This run uses the IHP SG13G2 PDK with a modified .lib file. The gates' delay, capacitance and power values were changed, so the results differ from those of the original IHP SG13G2. The other PDK files (.lef, .gds, wire RC) are unchanged.

### config.mk
export PLATFORM = ihp-sg13g2
export DESIGN_NAME = clock_timing_decoder
export DESIGN_NICKNAME = d
export VERILOG_FILES = /design/src/rtl/clock_timing_decoder.sv
export SDC_FILE = /design/constraint.sdc
export NUM_CORES = 1
export LEC_CHECK = 0
export BUFFER_PORTS_ARGS = -buffer_cell sg13g2_buf_1
export CORE_MARGIN = 20
export CORE_UTILIZATION = 45
export CTS_BUF_LIST = sg13g2_buf_8 sg13g2_buf_16
export DETAILED_ROUTE_END_ITERATION = 8
export LIB_FILES = /design/modified/sg13g2_stdcell_typ_1p20V_25C.lib
export PLACE_DENSITY = 0.66
export SETUP_SLACK_MARGIN = 0.2
export SLEW_MARGIN = 25
export SYNTH_ARGS = -nofsm -noshare
export SYNTH_HDL_FRONTEND = slang
export SYNTH_SLANG_ARGS = --single-unit
### constraint.sdc
create_clock -name CLK -period 1.6 [get_ports CLK]
set_input_delay 0.08 -clock CLK [delete_from_list [all_inputs] [get_ports CLK]]
set_output_delay 0.08 -clock CLK [all_outputs]
set_load 0.005 [all_outputs]
### src/rtl/clock_timing_decoder.sv
// Triple-redundant clock-phase decoder: votes three {R,Q,P} phase codes, tracks the legal
// 8-step code cycle and derives bit-time and computer-phase counters with error reporting.
module clock_timing_decoder #(
    parameter int unsigned BITS_PER_PHASE = 14,
    parameter int unsigned STALL_MAX      = 15
) (
    input  logic       CLK,
    input  logic       RST,
    input  logic [2:0] A1CODE,
    input  logic [2:0] A2CODE,
    input  logic [2:0] A3CODE,
    input  logic       CLR_ERR,
    output logic [2:0] VCODE,
    output logic       STEP,
    output logic       BIT_STB,
    output logic [3:0] BIT_TIME,
    output logic [1:0] PHASE,
    output logic       PHASE_STB,
    output logic       LOCKED,
    output logic       SEQ_ERR,
    output logic [2:0] CHAN_ERR,
    output logic [7:0] ERR_CNT
);

    typedef enum logic [0:0] {StSearch, StLocked} state_t;

    localparam logic [3:0] BitLast   = 4'(BITS_PER_PHASE - 1);
    localparam logic [7:0] HoldLimit = 8'(STALL_MAX);

    state_t     state_q, state_d;
    logic [2:0] a1_q, a2_q, a3_q;
    logic [2:0] vote, succ, miscmp;
    logic [2:0] vcode_q;
    logic [7:0] hold_q, hold_d;
    logic [3:0] bit_time_q, bit_time_d;
    logic [1:0] phase_q, phase_d;
    logic       step_q, step_d;
    logic       bit_stb_q, bit_stb_d;
    logic       phase_stb_q, phase_stb_d;
    logic       seq_err_q, seq_err_d;
    logic [2:0] chan_err_q, chan_err_d;
    logic [7:0] err_cnt_q, err_cnt_d;

    assign vote   = (a1_q & a2_q) | (a1_q & a3_q) | (a2_q & a3_q);
    assign miscmp = {a3_q != vote, a2_q != vote, a1_q != vote};

    // Only legal successor of the currently displayed code.
    always_comb begin
        unique case (vcode_q)
            3'b000: succ = 3'b001;
            3'b001: succ = 3'b011;
            3'b011: succ = 3'b010;
            3'b010: succ = 3'b110;
            3'b110: succ = 3'b111;
            3'b111: succ = 3'b101;
            3'b101: succ = 3'b100;
            3'b100: succ = 3'b000;
        endcase
    end

    always_comb begin
        state_d     = state_q;
        hold_d      = '0;
        bit_time_d  = bit_time_q;
        phase_d     = phase_q;
        step_d      = 1'b0;
        bit_stb_d   = 1'b0;
        phase_stb_d = 1'b0;
        seq_err_d   = 1'b0;

        unique case (state_q)
            StSearch: begin
                if (vcode_q == 3'b100 && vote == 3'b000) begin
                    state_d    = StLocked;
                    bit_time_d = '0;
                    phase_d    = '0;
                end
            end
            StLocked: begin
                if (vote == vcode_q) begin
                    if (hold_q == HoldLimit) begin
                        seq_err_d = 1'b1;
                        state_d   = StSearch;
                    end else begin
                        hold_d = hold_q + 8'd1;
                    end
                end else if (vote == succ) begin
                    step_d = 1'b1;
                    if (vote == 3'b000) begin
                        bit_stb_d = 1'b1;
                        if (bit_time_q == BitLast) begin
                            bit_time_d  = '0;
                            phase_d     = phase_q + 2'd1;
                            phase_stb_d = 1'b1;
                        end else begin
                            bit_time_d = bit_time_q + 4'd1;
                        end
                    end
                end else begin
                    seq_err_d = 1'b1;
                    state_d   = StSearch;
                end
            end
            default: state_d = StSearch;
        endcase

        // A clear that coincides with a new event keeps that event.
        chan_err_d = CLR_ERR ? miscmp : (chan_err_q | miscmp);
        if (CLR_ERR) begin
            err_cnt_d = {7'd0, seq_err_d};
        end else if (seq_err_d && err_cnt_q != 8'hFF) begin
            err_cnt_d = err_cnt_q + 8'd1;
        end else begin
            err_cnt_d = err_cnt_q;
        end
    end

    always_ff @(posedge CLK) begin
        if (RST) begin
            state_q     <= StSearch;
            a1_q        <= '0;
            a2_q        <= '0;
            a3_q        <= '0;
            vcode_q     <= '0;
            hold_q      <= '0;
            bit_time_q  <= '0;
            phase_q     <= '0;
            step_q      <= 1'b0;
            bit_stb_q   <= 1'b0;
            phase_stb_q <= 1'b0;
            seq_err_q   <= 1'b0;
            chan_err_q  <= '0;
            err_cnt_q   <= '0;
        end else begin
            state_q     <= state_d;
            a1_q        <= A1CODE;
            a2_q        <= A2CODE;
            a3_q        <= A3CODE;
            vcode_q     <= vote;
            hold_q      <= hold_d;
            bit_time_q  <= bit_time_d;
            phase_q     <= phase_d;
            step_q      <= step_d;
            bit_stb_q   <= bit_stb_d;
            phase_stb_q <= phase_stb_d;
            seq_err_q   <= seq_err_d;
            chan_err_q  <= chan_err_d;
            err_cnt_q   <= err_cnt_d;
        end
    end

    assign VCODE     = vcode_q;
    assign STEP      = step_q;
    assign BIT_STB   = bit_stb_q;
    assign BIT_TIME  = bit_time_q;
    assign PHASE     = phase_q;
    assign PHASE_STB = phase_stb_q;
    assign LOCKED    = (state_q == StLocked);
    assign SEQ_ERR   = seq_err_q;
    assign CHAN_ERR  = chan_err_q;
    assign ERR_CNT   = err_cnt_q;

endmodule

### ihp-sg13g2_excerpts/config.mk
# From ihp-sg13g2/config.mk (excerpt)
# The design's config.mk overrides what is set with ?=.
export DONT_USE_CELLS += \
sg13g2_lgcp_1 \
sg13g2_sighold \
sg13g2_slgcp_1 \
sg13g2_dfrbp_2
export CORE_MARGIN ?= 17.5
export PLACE_DENSITY ?= 0.65
export MIN_ROUTING_LAYER    ?= Metal2
export MAX_ROUTING_LAYER    ?= Metal5
### ihp-sg13g2_excerpts/tech.lef
# From ihp-sg13g2/lef/sg13g2_tech.lef (excerpt)
LAYER Metal2
  TYPE ROUTING ;
  DIRECTION VERTICAL ;
  PITCH 0.48 ;
  WIDTH 0.20 ;
END Metal2
LAYER Metal3
  TYPE ROUTING ;
  DIRECTION HORIZONTAL ;
  PITCH 0.42 ;
  WIDTH 0.20 ;
END Metal3
LAYER Metal4
  TYPE ROUTING ;
  DIRECTION VERTICAL ;
  PITCH 0.48 ;
  WIDTH 0.20 ;
END Metal4
LAYER Metal5
  TYPE ROUTING ;
  DIRECTION HORIZONTAL ;
  PITCH 0.42 ;
  WIDTH 0.20 ;
END Metal5
# From ihp-sg13g2/lef/sg13g2_stdcell.lef (excerpt)
SITE CoreSite
  CLASS CORE ;
  SIZE 0.48 BY 3.78 ;
END CoreSite
### ihp-sg13g2_excerpts/setRC.tcl
# From ihp-sg13g2/setRC.tcl (excerpt)
# kohm/um and pF/um, for estimates until the routed wires are extracted.
set_layer_rc -layer Metal2 -resistance 2.53519E-03 -capacitance 1.69121E-04
set_layer_rc -layer Metal3 -resistance 1.54329E-03 -capacitance 1.82832E-04
set_layer_rc -layer Metal4 -resistance 6.31424E-04 -capacitance 1.66454E-04
set_layer_rc -layer Metal5 -resistance 6.84051E-04 -capacitance 8.57431E-05
set_wire_rc -signal -resistance 2.07259E-03 -capacitance 1.73072E-04
set_wire_rc -clock -resistance 2.48603E-03 -capacitance 1.44812E-04
### ihp-sg13g2_excerpts/modified/cells.lib
/* modified .lib (not the original values) */
/* An excerpt, not the whole library; the values are the modified ones that the flow read. Cells:
   for some kinds of gate, the type with the most total area after synthesis. Some cells of the
   worst setup path after synthesis are included. Delay tables are given for some arcs of that path,
   cut to the rows and columns near its slews and loads. Where several tables fit an arc's edges,
   the slowest sets its delay; tables that set no delay on this path are left out. The other tables
   are samples, cut to their first index points. Everything else is left out. */
/* /design/modified/sg13g2_stdcell_typ_1p20V_25C.lib (modified) */
library (sg13g2_stdcell_typ_1p20V_25C) {
  delay_model : table_lookup;
  capacitive_load_unit (1,pf);
  leakage_power_unit : "1pW";
  time_unit : "1ns";
  voltage_unit : "1V";
  input_threshold_pct_fall : 50;
  input_threshold_pct_rise : 50;
  nom_voltage : 1.2;
  output_threshold_pct_fall : 50;
  output_threshold_pct_rise : 50;
  slew_lower_threshold_pct_fall : 20;
  slew_lower_threshold_pct_rise : 20;
  slew_upper_threshold_pct_fall : 80;
  slew_upper_threshold_pct_rise : 80;
  power_lut_template (POWER_7x7ds1) {
    variable_1 : input_transition_time;
    variable_2 : total_output_net_capacitance;
  }
  lu_table_template (TIMING_DELAY_7x7ds1) {
    variable_1 : input_net_transition;
    variable_2 : total_output_net_capacitance;
  }
  power_lut_template (passive_POWER_7x1ds1) {
    variable_1 : input_transition_time;
  }
  cell (sg13g2_a21oi_1) {
    area : 9.072;
    cell_leakage_power : 75.5548;
    pin (Y) {
      direction : "output";
      function : "!((A1*A2)+B1)";
      max_capacitance : 0.3;
    }
    pin (A1) {
      direction : "input";
      capacitance : 0.00256183;
      rise_capacitance : 0.00253803;
      fall_capacitance : 0.00258563;
    }
    pin (A2) {
      direction : "input";
      capacitance : 0.00259207;
      rise_capacitance : 0.00263145;
      fall_capacitance : 0.00255269;
    }
    pin (B1) {
      direction : "input";
      capacitance : 0.00244655;
      rise_capacitance : 0.00250648;
      fall_capacitance : 0.00238662;
    }
  }
  cell (sg13g2_a22oi_1) {
    area : 10.8486;
    pin (Y) {
      direction : "output";
      function : "!((A1*A2)+(B1*B2))";
      max_capacitance : 0.3;
      timing () {
        related_pin : "B1";
        timing_sense : negative_unate;
        timing_type : combinational;
        when : "(A1 * !A2)";
        cell_fall (TIMING_DELAY_7x7ds1) {
          index_1 ("0.0186, 0.0966");
          index_2 ("0.001, 0.0234");
          values ( \
            "0.0416469, 0.140474", \
            "0.0689783, 0.179962" \
          );
        }
      }
    }
    pin (A1) {
      direction : "input";
      capacitance : 0.00263807;
      rise_capacitance : 0.00261848;
      fall_capacitance : 0.00265765;
    }
    pin (A2) {
      direction : "input";
      capacitance : 0.00263134;
      rise_capacitance : 0.002675;
      fall_capacitance : 0.00258768;
    }
    pin (B1) {
      direction : "input";
      capacitance : 0.00258219;
      rise_capacitance : 0.00269879;
      fall_capacitance : 0.0024656;
    }
    pin (B2) {
      direction : "input";
      capacitance : 0.00256308;
      rise_capacitance : 0.00261697;
      fall_capacitance : 0.0025092;
    }
  }
  cell (sg13g2_and3_1) {
    area : 12.7008;
    pin (X) {
      direction : "output";
      function : "(A*B*C)";
      max_capacitance : 0.3;
      timing () {
        related_pin : "B";
        timing_sense : positive_unate;
        timing_type : combinational;
        cell_rise (TIMING_DELAY_7x7ds1) {
          index_1 ("0.0186, 0.0966");
          index_2 ("0.001, 0.0234");
          values ( \
            "0.105051, 0.185046", \
            "0.137568, 0.218327" \
          );
        }
      }
    }
    pin (A) {
      direction : "input";
      capacitance : 0.00192715;
      rise_capacitance : 0.00192174;
      fall_capacitance : 0.00193255;
    }
    pin (B) {
      direction : "input";
      capacitance : 0.00191095;
      rise_capacitance : 0.00194296;
      fall_capacitance : 0.00187894;
    }
    pin (C) {
      direction : "input";
      capacitance : 0.00191708;
      rise_capacitance : 0.00195822;
      fall_capacitance : 0.00187595;
    }
  }
  cell (sg13g2_and4_1) {
    area : 14.5152;
    cell_leakage_power : 129.123;
    pin (X) {
      direction : "output";
      function : "(A*B*C*D)";
      max_capacitance : 0.3;
    }
    pin (A) {
      direction : "input";
      capacitance : 0.00180103;
      rise_capacitance : 0.00179086;
      fall_capacitance : 0.00181119;
    }
    pin (B) {
      direction : "input";
      capacitance : 0.0018968;
      rise_capacitance : 0.001923;
      fall_capacitance : 0.0018706;
    }
    pin (C) {
      direction : "input";
      capacitance : 0.0018933;
      rise_capacitance : 0.00192658;
      fall_capacitance : 0.00186003;
    }
    pin (D) {
      direction : "input";
      capacitance : 0.00189935;
      rise_capacitance : 0.0019398;
      fall_capacitance : 0.0018589;
    }
  }
  cell (sg13g2_buf_8) {
    area : 23.5872;
    cell_leakage_power : 450.249;
    pin (X) {
      direction : "output";
      function : "A";
      max_capacitance : 2.4;
      timing () {
        related_pin : "A";
        timing_sense : positive_unate;
        timing_type : combinational;
        cell_fall (TIMING_DELAY_7x7ds1) {
          index_1 ("0.0186, 0.0966");
          index_2 ("0.001, 0.1872, 0.312");
          values ( \
            "0.0529543, 0.108011, 0.138014", \
            "0.0841663, 0.140239, 0.170292" \
          );
        }
      }
    }
    pin (A) {
      direction : "input";
      capacitance : 0.00650999;
      rise_capacitance : 0.00661873;
      fall_capacitance : 0.00640127;
    }
  }
  cell (sg13g2_dfrbpq_1) {
    area : 48.9888;
    cell_leakage_power : 336.941;
    pin (Q) {
      direction : "output";
      function : "IQ";
      max_capacitance : 0.3;
      timing () {
        related_pin : "CLK";
        timing_sense : non_unate;
        timing_type : rising_edge;
        cell_fall (TIMING_DELAY_7x7ds1) {
          index_1 ("0.0186, 0.0966, 0.174");
          index_2 ("0.001, 0.0234, 0.039");
          values ( \
            "0.109542, 0.148474, 0.173049", \
            "0.136245, 0.175266, 0.199938", \
            "0.154196, 0.193196, 0.217841" \
          );
        }
      }
    }
    pin (CLK) {
      direction : "input";
      capacitance : 0.00221574;
      rise_capacitance : 0.00237548;
      fall_capacitance : 0.00202938;
      internal_power () {
        rise_power (passive_POWER_7x1ds1) {
          index_1 ("0.0186, 0.0966, 0.174");
          values ( \
            "0.0058548, 0.00565007, 0.00566406" \
          );
        }
      }
    }
    pin (D) {
      direction : "input";
      capacitance : 0.0011357;
      rise_capacitance : 0.00112762;
      fall_capacitance : 0.00114378;
    }
    pin (RESET_B) {
      direction : "input";
      capacitance : 0.00406933;
      rise_capacitance : 0.00407727;
      fall_capacitance : 0.0040627;
    }
    ff (IQ,IQN) {
      clear : "RESET_B'";
      clocked_on : "CLK";
      next_state : "D";
    }
  }
  cell (sg13g2_inv_1) {
    area : 5.4432;
    cell_leakage_power : 42.8422;
    pin (Y) {
      direction : "output";
      function : "!(A)";
      max_capacitance : 0.3;
      timing () {
        related_pin : "A";
        timing_sense : negative_unate;
        timing_type : combinational;
        cell_rise (TIMING_DELAY_7x7ds1) {
          index_1 ("0.0186, 0.0966");
          index_2 ("0.001, 0.0234");
          values ( \
            "0.0131614, 0.054334", \
            "0.0254934, 0.0815226" \
          );
        }
      }
    }
    pin (A) {
      direction : "input";
      capacitance : 0.00255203;
      rise_capacitance : 0.00259809;
      fall_capacitance : 0.00250598;
    }
  }
  cell (sg13g2_mux2_1) {
    area : 18.144;
    cell_leakage_power : 123.169;
    pin (X) {
      direction : "output";
      function : "(!S*A0)+(S*A1)";
      max_capacitance : 0.3;
      timing () {
        related_pin : "A0";
        timing_sense : positive_unate;
        timing_type : combinational;
        cell_rise (TIMING_DELAY_7x7ds1) {
          index_1 ("0.0186, 0.0966, 0.174");
          index_2 ("0.001, 0.0234");
          values ( \
            "0.074652, 0.141382", \
            "0.108209, 0.175254", \
            "0.131045, 0.198933" \
          );
        }
      }
    }
    pin (A0) {
      direction : "input";
      capacitance : 0.00205761;
      rise_capacitance : 0.00208903;
      fall_capacitance : 0.00202618;
    }
    pin (A1) {
      direction : "input";
      capacitance : 0.00213461;
      rise_capacitance : 0.00216591;
      fall_capacitance : 0.00210332;
    }
    pin (S) {
      direction : "input";
      capacitance : 0.00373723;
      rise_capacitance : 0.00377148;
      fall_capacitance : 0.00370298;
    }
  }
  cell (sg13g2_nand2_1) {
    area : 7.2576;
    cell_leakage_power : 69.8712;
    pin (Y) {
      direction : "output";
      function : "!(A*B)";
      max_capacitance : 0.3;
    }
    pin (A) {
      direction : "input";
      capacitance : 0.00285707;
      rise_capacitance : 0.00289836;
      fall_capacitance : 0.00281578;
    }
    pin (B) {
      direction : "input";
      capacitance : 0.00294834;
      rise_capacitance : 0.00306507;
      fall_capacitance : 0.0028316;
    }
  }
  cell (sg13g2_nand2_2) {
    area : 10.8864;
    pin (Y) {
      direction : "output";
      function : "!(A*B)";
      max_capacitance : 0.6;
      timing () {
        related_pin : "B";
        timing_sense : negative_unate;
        timing_type : combinational;
        cell_fall (TIMING_DELAY_7x7ds1) {
          index_1 ("0.0186, 0.0966, 0.174");
          index_2 ("0.001, 0.0468");
          values ( \
            "0.034546, 0.137181", \
            "0.0590762, 0.175258", \
            "0.0728481, 0.207754" \
          );
        }
      }
    }
    pin (A) {
      direction : "input";
      capacitance : 0.0055357;
      rise_capacitance : 0.00562738;
      fall_capacitance : 0.00544404;
    }
    pin (B) {
      direction : "input";
      capacitance : 0.005656;
      rise_capacitance : 0.00589279;
      fall_capacitance : 0.00541921;
    }
  }
  cell (sg13g2_nor2_1) {
    area : 7.2576;
    cell_leakage_power : 53.071;
    pin (Y) {
      direction : "output";
      function : "!(A+B)";
      max_capacitance : 0.3;
      internal_power () {
        related_pin : "B";
        rise_power (POWER_7x7ds1) {
          index_1 ("0.0186, 0.0966, 0.174");
          index_2 ("0.001, 0.0234, 0.039");
          values ( \
            "0.00193233, 0.00229375, 0.00229592", \
            "0.00186016, 0.00207464, 0.00210536", \
            "0.00199346, 0.0020555, 0.00207197" \
          );
        }
      }
    }
    pin (A) {
      direction : "input";
      capacitance : 0.00316231;
      rise_capacitance : 0.00313267;
      fall_capacitance : 0.00319195;
    }
    pin (B) {
      direction : "input";
      capacitance : 0.00303582;
      rise_capacitance : 0.00311248;
      fall_capacitance : 0.00295915;
    }
  }
  cell (sg13g2_nor4_2) {
    area : 21.7728;
    pin (Y) {
      direction : "output";
      function : "!(A+B+C+D)";
      max_capacitance : 0.6;
      timing () {
        related_pin : "D";
        timing_sense : negative_unate;
        timing_type : combinational;
        cell_rise (TIMING_DELAY_7x7ds1) {
          index_1 ("0.0186, 0.0966, 0.174");
          index_2 ("0.001, 0.0468, 0.078");
          values ( \
            "0.0572846, 0.312721, 0.482655", \
            "0.0796142, 0.336289, 0.50688", \
            "0.0960572, 0.361409, 0.531835" \
          );
        }
      }
    }
    pin (A) {
      direction : "input";
      capacitance : 0.00598924;
      rise_capacitance : 0.00592004;
      fall_capacitance : 0.00605842;
    }
    pin (B) {
      direction : "input";
      capacitance : 0.00594585;
      rise_capacitance : 0.0059278;
      fall_capacitance : 0.00596388;
    }
    pin (C) {
      direction : "input";
      capacitance : 0.00589894;
      rise_capacitance : 0.00592816;
      fall_capacitance : 0.00586973;
    }
    pin (D) {
      direction : "input";
      capacitance : 0.00575533;
      rise_capacitance : 0.00594743;
      fall_capacitance : 0.00556323;
    }
  }
  cell (sg13g2_o21ai_1) {
    area : 9.072;
    cell_leakage_power : 56.988;
    pin (Y) {
      direction : "output";
      function : "!((A1+A2)*B1)";
      max_capacitance : 0.3;
      timing () {
        related_pin : "A1";
        timing_sense : negative_unate;
        timing_type : combinational;
        cell_rise (TIMING_DELAY_7x7ds1) {
          index_1 ("0.0186, 0.0966, 0.174");
          index_2 ("0.001, 0.0234");
          values ( \
            "0.0394365, 0.13194", \
            "0.0562555, 0.151059", \
            "0.0671916, 0.167421" \
          );
        }
      }
      internal_power () {
        related_pin : "B1";
        rise_power (POWER_7x7ds1) {
          index_1 ("0.0186, 0.0966");
          index_2 ("0.001, 0.0234");
          values ( \
            "0.00103568, 0.00134975", \
            "0.000941892, 0.00120541" \
          );
        }
      }
    }
    pin (A1) {
      direction : "input";
      capacitance : 0.00350641;
      rise_capacitance : 0.00360275;
      fall_capacitance : 0.00341008;
    }
    pin (A2) {
      direction : "input";
      capacitance : 0.00347422;
      rise_capacitance : 0.00366864;
      fall_capacitance : 0.00327981;
    }
    pin (B1) {
      direction : "input";
      capacitance : 0.00333802;
      rise_capacitance : 0.0034316;
      fall_capacitance : 0.00324443;
    }
  }
  cell (sg13g2_or3_1) {
    area : 12.7008;
    cell_leakage_power : 67.0577;
    pin (X) {
      direction : "output";
      function : "(A+B+C)";
      max_capacitance : 0.3;
      timing () {
        related_pin : "A";
        timing_sense : positive_unate;
        timing_type : combinational;
        cell_rise (TIMING_DELAY_7x7ds1) {
          index_1 ("0.0186, 0.0966");
          index_2 ("0.001, 0.0234");
          values ( \
            "0.0522907, 0.10708", \
            "0.085408, 0.140516" \
          );
        }
      }
    }
    pin (A) {
      direction : "input";
      capacitance : 0.00225698;
      rise_capacitance : 0.00226618;
      fall_capacitance : 0.00224778;
    }
    pin (B) {
      direction : "input";
      capacitance : 0.00219904;
      rise_capacitance : 0.00223101;
      fall_capacitance : 0.00216707;
    }
    pin (C) {
      direction : "input";
      capacitance : 0.00209068;
      rise_capacitance : 0.00217447;
      fall_capacitance : 0.0020069;
    }
  }
  cell (sg13g2_tiehi) {
    area : 7.2576;
    cell_leakage_power : 37.1623;
    pin (L_HI) {
      direction : "output";
      function : "1";
    }
  }
  cell (sg13g2_xnor2_1) {
    area : 14.5152;
    cell_leakage_power : 85.6975;
    pin (Y) {
      direction : "output";
      function : "!(A^B)";
      max_capacitance : 0.3;
      timing () {
        related_pin : "A";
        timing_sense : non_unate;
        timing_type : combinational;
        cell_rise (TIMING_DELAY_7x7ds1) {
          index_1 ("0.0186, 0.0966, 0.174");
          index_2 ("0.001, 0.0234, 0.039");
          values ( \
            "0.0446048, 0.15286, 0.226605", \
            "0.067189, 0.179238, 0.253281", \
            "0.0812187, 0.202021, 0.276703" \
          );
        }
      }
    }
    pin (A) {
      direction : "input";
      capacitance : 0.00477852;
      rise_capacitance : 0.00480673;
      fall_capacitance : 0.00475031;
    }
    pin (B) {
      direction : "input";
      capacitance : 0.00432506;
      rise_capacitance : 0.00434317;
      fall_capacitance : 0.00430696;
    }
  }
}
Results with the modified .lib:
## Use of the excerpt's cells after synthesis

Instances and area:

| cell type | count | area of all instances (um2) |
|---|---|---|
| dfrbpq_1 | 45 | 2204.5 |
| nor2_1 | 31 | 225.0 |
| o21ai_1 | 18 | 163.3 |
| a21oi_1 | 16 | 145.2 |
| buf_8 | 6 | 141.5 |
| a22oi_1 | 11 | 119.3 |
| nand2_1 | 15 | 108.9 |
| mux2_1 | 5 | 90.7 |
| and4_1 | 5 | 72.6 |
| and3_1 | 5 | 63.5 |
| or3_1 | 5 | 63.5 |
| inv_1 | 11 | 59.9 |
| xnor2_1 | 4 | 58.1 |
| nand2_2 | 2 | 21.8 |
| nor4_2 | 1 | 21.8 |
| tiehi | 1 | 7.3 |
| types not in the excerpt (17) | 86 | 890.9 |
| total | 267 | 4457.6 |

## Cell delays on the worst setup path before layout

No wires, ideal clock.

| launch | value |
|---|---|
| path kind | register to register |
| clock arrival at the launching flip-flop | 0.0000 ns |

Arc by arc:

| cell type | arc | edges | slew at the input (ns) | load (pF) | arc delay (ns) |
|---|---|---|---|---|---|
| dfrbpq_1 | CLK to Q | rise to fall | 0.0000 | 0.0064 | 0.1126 |
| buf_8 | A to X | fall to fall | 0.0213 | 0.0195 | 0.0595 |
| o21ai_1 | A1 to Y | fall to rise | 0.0193 | 0.0098 | 0.0758 |
| and4_1 | D to X | rise to rise | 0.0789 | 0.0100 | 0.2065 |
| and3_1 | B to X | rise to rise | 0.0704 | 0.0066 | 0.1468 |
| buf_8 | A to X | rise to rise | 0.0497 | 0.0175 | 0.0650 |
| nand2_2 | B to Y | rise to fall | 0.0200 | 0.0117 | 0.0590 |
| nor4_2 | D to Y | fall to rise | 0.0485 | 0.0027 | 0.0754 |
| a22oi_1 | B1 to Y | rise to fall | 0.0835 | 0.0025 | 0.0718 |
| a221oi_1 | B2 to Y | fall to rise | 0.0506 | 0.0011 | 0.1276 |

| end of the path | value |
|---|---|
| data arrival time | 0.9999 ns |
| required time | 1.5014 ns |
| slack | 0.5015 ns |

Results with the modified .lib:
==> metrics.txt <==
# TYPE chip_impl_metric gauge
chip_impl_metric{name="worst_ir_drop_vdd",unit="mV"} 3.74
chip_impl_metric{name="design.die.area",unit="sq mm"} 0.0195
chip_impl_metric{name="die_h",unit="um"} 140
chip_impl_metric{name="final.setup_skew",unit="ns"} 0.00302
chip_impl_info{name="ys.flop_type",value="sg13g2_dfrbpq_1"} 1
chip_impl_metric{name="final.period_utilization",unit="%"} 79.7
chip_impl_metric{name="layout-drive-gt1-share",unit="%"} 3.98
chip_impl_metric{name="finalHoldWorstSlack",unit="ns"} 0.0720
chip_impl_metric{name="synthToLayoutAreaGrowth",unit="%"} 14.2
chip_impl_metric{name="slew_viol_final",unit=""} 0
chip_impl_metric{name="cts_made_buffers",unit=""} 9
chip_impl_metric{name="via_count",unit=""} 1981
chip_impl_metric{name="yosys.area.top_type_share",unit="%"} 49.5
chip_impl_metric{name="compound_gate_portion_of_the_synthesized_area",unit="%"} 12.3
chip_impl_info{name="most-common-layout-cells",value="sg13g2_dfrbpq_1, sg13g2_tiehi, sg13g2_buf_1"} 1
chip_impl_info{name="slowest_stage",value="sg13g2_and4_1"} 1
chip_impl_metric{name="synth_mux_area_share",unit="%"} 2.04
chip_impl_metric{name="detail_route.vias_per_cell",unit=""} 5.63
chip_impl_metric{name="slowest_delay",unit="ns"} 0.25
chip_impl_metric{name="final.fill_count",unit=""} 543
chip_impl_metric{name="finalWeightedCongestion",unit=""} 0.501
chip_impl_metric{name="design.portCount",unit=""} 37
chip_impl_metric{name="latest_clock_arrival_within_the_worst_skew_pair",unit="ns"} 0.13
chip_impl_metric{name="crit_arrival",unit="ns"} 1.30
chip_impl_info{name="synth.top_cells.by_area",value="sg13g2_dfrbpq_1, sg13g2_nor2_1, sg13g2_o21ai_1"} 1
chip_impl_metric{name="first_global_vias",unit=""} 2055
chip_impl_metric{name="netlist_instances",unit=""} 267
chip_impl_metric{name="grt_pass1_wl",unit="mm"} 12.2
chip_impl_metric{name="grt_start_max_net_pins",unit=""} 9
chip_impl_metric{name="postLayoutCoreUtil",unit="%"} 54.2
chip_impl_metric{name="wl_metal4",unit="um"} 63
chip_impl_metric{name="pins_over_their_fanout_limit",unit=""} 0
chip_impl_metric{name="synth_simple_gate_area_share",unit="%"} 26.9
chip_impl_metric{name="synthXorXnorAreaFrac",unit="%"} 2.61
chip_impl_info{name="start_kind",value="register"} 1
chip_impl_info{name="dominant_combinational_cell_family_by_area_after_synthesis",value="simple AND/OR/NAND/NOR gates"} 1
chip_impl_metric{name="drcViolationCount",unit=""} 0
chip_impl_metric{name="core.rowCount",unit=""} 25
chip_impl_metric{name="critical_path_buffers_and_inverters",unit=""} 0
chip_impl_info{name="outcome",value="complete, no violations"} 1
chip_impl_info{name="grt_setup_unrepaired",value="no"} 1
chip_impl_info{name="hold_path.class",value="in -> reg"} 1
chip_impl_metric{name="clk_transition_reported_paths",unit="ns"} 0.02
chip_impl_metric{name="initial_antenna_violation_count",unit=""} 0
chip_impl_metric{name="synth_area_per_cell",unit="sq um"} 16.7
chip_impl_info{name="cts_tree",value="built"} 1
chip_impl_metric{name="finalWorstPathRequiredPeriod",unit="ns"} 1.28
chip_impl_metric{name="area_of_the_core",unit="sq mm"} 0.00939
chip_impl_metric{name="ys_warn_count",unit=""} 1
chip_impl_metric{name="placed_cells_incl_taps",unit=""} 340
chip_impl_metric{name="post_synth_instance_area",unit="sq mm"} 0.00446
chip_impl_metric{name="num_tap_cells",unit=""} 0
chip_impl_metric{name="max_freq",unit="MHz"} 784
chip_impl_metric{name="post_synth_num_cell_types",unit=""} 33
chip_impl_metric{name="synth.ff_latch_count",unit=""} 45
chip_impl_metric{name="detail_route.wl_per_cell",unit="um"} 21.0
chip_impl_info{name="netlist.top_cell.by_area",value="sg13g2_dfrbpq_1"} 1
chip_impl_info{name="cp_cell_sequence",value="o21ai_1, and4_1, and3_1, nand2_2, nor4_2, a22oi_1, a221oi_1"} 1
chip_impl_metric{name="setup-tns-final",unit="ns"} 0
chip_impl_info{name="worstSetupPathType",value="reg -> reg"} 1
chip_impl_metric{name="number_of_antenna_diodes",unit=""} 0
chip_impl_metric{name="final_hold_violating_endpoints",unit=""} 0
chip_impl_metric{name="hpwlAfterDp",unit="mm"} 5.90
chip_impl_metric{name="global_route.overflow_total",unit=""} 0
chip_impl_metric{name="fin_cells",unit=""} 352
chip_impl_metric{name="count_of_clock_tree_sinks",unit=""} 45
chip_impl_metric{name="total_power",unit="W"} 0.00154
chip_impl_metric{name="floorplan.die.width",unit="um"} 140
chip_impl_metric{name="floorplan.initialDensity",unit="%"} 47.5
chip_impl_metric{name="p_per_area",unit="mW/mm^2"} 303
chip_impl_metric{name="drtIter0Drc",unit=""} 126
chip_impl_metric{name="globalRouteTotalUtil",unit="%"} 5.49
chip_impl_metric{name="timing.slew.headroom",unit="%"} 89.6
chip_impl_metric{name="post-cts-setup-buffers",unit=""} 0
chip_impl_metric{name="clk_path_buf_depth",unit=""} 2
chip_impl_info{name="critical_path.top_delay_family",value="simple AND/OR/NAND/NOR gates"} 1
chip_impl_metric{name="drt.antenna.violating_nets",unit=""} 0
chip_impl_metric{name="post_cts.resized_instances",unit=""} 0
chip_impl_metric{name="max-cap-violations",unit=""} 0
chip_impl_metric{name="worst-slew-pin-transition",unit="ns"} 0.260
chip_impl_metric{name="finalSetupViolations",unit=""} 0
chip_impl_metric{name="ctsHoldBuffers",unit=""} 0
chip_impl_metric{name="routed_wl",unit="mm"} 7.39
chip_impl_info{name="ctsRootBufferMaster",value="sg13g2_buf_8"} 1
chip_impl_metric{name="synth-seq-area-share",unit="%"} 49.5
chip_impl_metric{name="metal2Wirelength",unit="mm"} 4.00
chip_impl_metric{name="buffer_ports.inserted",unit=""} 36
chip_impl_metric{name="critPathMaxFanout",unit=""} 7
chip_impl_metric{name="final_net_count",unit=""} 363
chip_impl_metric{name="ctsHtreeMaxLevel",unit=""} 3
chip_impl_metric{name="power_leakage",unit="nW"} 183
chip_impl_metric{name="metal3_length",unit="mm"} 3.33
chip_impl_metric{name="drt-pass1-iter-count",unit=""} 4
chip_impl_info{name="end_kind",value="register"} 1
chip_impl_metric{name="cp_data_required_time",unit="ns"} 1.63
[cells by family after synthesis]
| family | after synthesis |
|---|---|
| simple gates | 129 |
| compound gates | 54 |
| flops | 45 |
| buf+inv | 25 |
| xor+xnor | 8 |
| mux | 5 |
| other cells | 1 |
[power breakdown]
part           internal [W]  switching (W)
logic             0.0000465      0.0000828
clock network      0.000333       0.000238
registers          0.000824      0.0000197
total               0.00120       0.000340
[worst reg2reg max path: stages (launching register included)]
cell             delay [ns]
sg13g2_dfrbpq_1        0.15
sg13g2_o21ai_1         0.12
sg13g2_and4_1          0.25
sg13g2_and3_1          0.23
sg13g2_nand2_2         0.11
sg13g2_nor4_2          0.09
sg13g2_a22oi_1         0.08
sg13g2_a221oi_1        0.15
[cell usage after synthesis, types with 2 or more instances]
cell type,instances
sg13g2_dfrbpq_1,45
sg13g2_nor2_1,31
sg13g2_o21ai_1,18
sg13g2_a21oi_1,16
sg13g2_nor2b_1,16
sg13g2_nand2_1,15
sg13g2_a22oi_1,11
sg13g2_inv_1,11
sg13g2_nand2b_1,10
sg13g2_nand3_1,9
sg13g2_nor3_1,8
sg13g2_and2_1,6
sg13g2_buf_8,6
sg13g2_a21o_1,5
sg13g2_and3_1,5
sg13g2_and4_1,5
sg13g2_mux2_1,5
sg13g2_nand4_1,5
sg13g2_nor4_1,5
sg13g2_or3_1,5
sg13g2_a221oi_1,4
sg13g2_buf_4,4
sg13g2_xnor2_1,4
sg13g2_xor2_1,4
sg13g2_buf_1,3
sg13g2_nand2_2,2
sg13g2_nand3b_1,2
sg13g2_or2_1,2
[final cells by class]
type | count | area [sq um] | share of cell area [%]
Multi-Input combinational cell | 196 | 1960 | 38.5
Clock inverter | 3 | 16.3 | 0.321
Inverter | 11 | 59.9 | 1.18
Sequential cell | 45 | 2200 | 43.3
Tie cell | 45 | 327 | 6.42
Clock buffer | 9 | 212 | 4.17
Timing Repair Buffer | 43 | 312 | 6.13
[through the flow]
step                cell area (sq um)  worst slack (ns)
floorplan                        4780             0.502
global placement                 4860             0.313
detailed placement               4860             0.336
CTS                              5090             0.328
global route                     5090             0.204
finish                           5090             0.325
[state kept, by name, summed over array words and instances (netlist names), 3 cells and up]
signal and flops:
BIT_TIME 4, VCODE 3, CHAN_ERR 3, a1_q 3, a3_q 3, a2_q 3
succ 3, ERR_CNT 8, hold_q 8
[worst paths after layout]
path | start | to | slack, ns | depth (start not counted)
worst max-delay path | a2_q[0] | BIT_TIME[2] | 0.32 | 7
worst min-delay path | A1CODE[2] | a1_q[2] | 0.07 | 2
worst max register to register | a2_q[0] | BIT_TIME[2] | 0.32 | 7
worst min register to register | hold_q[0] | hold_q[0] | 0.22 | 1
[metal layers]
metal / track usage (%) / part of all wire, % / vias up
Metal5: 0 / 0 / -
Metal4: 0 / 0.85 / 0
Metal3: 8.79 / 45 / 20
Metal2: 13.8 / 54 / 863
Metal1: - / - / 1098
(Power assumes the default switching activity.)
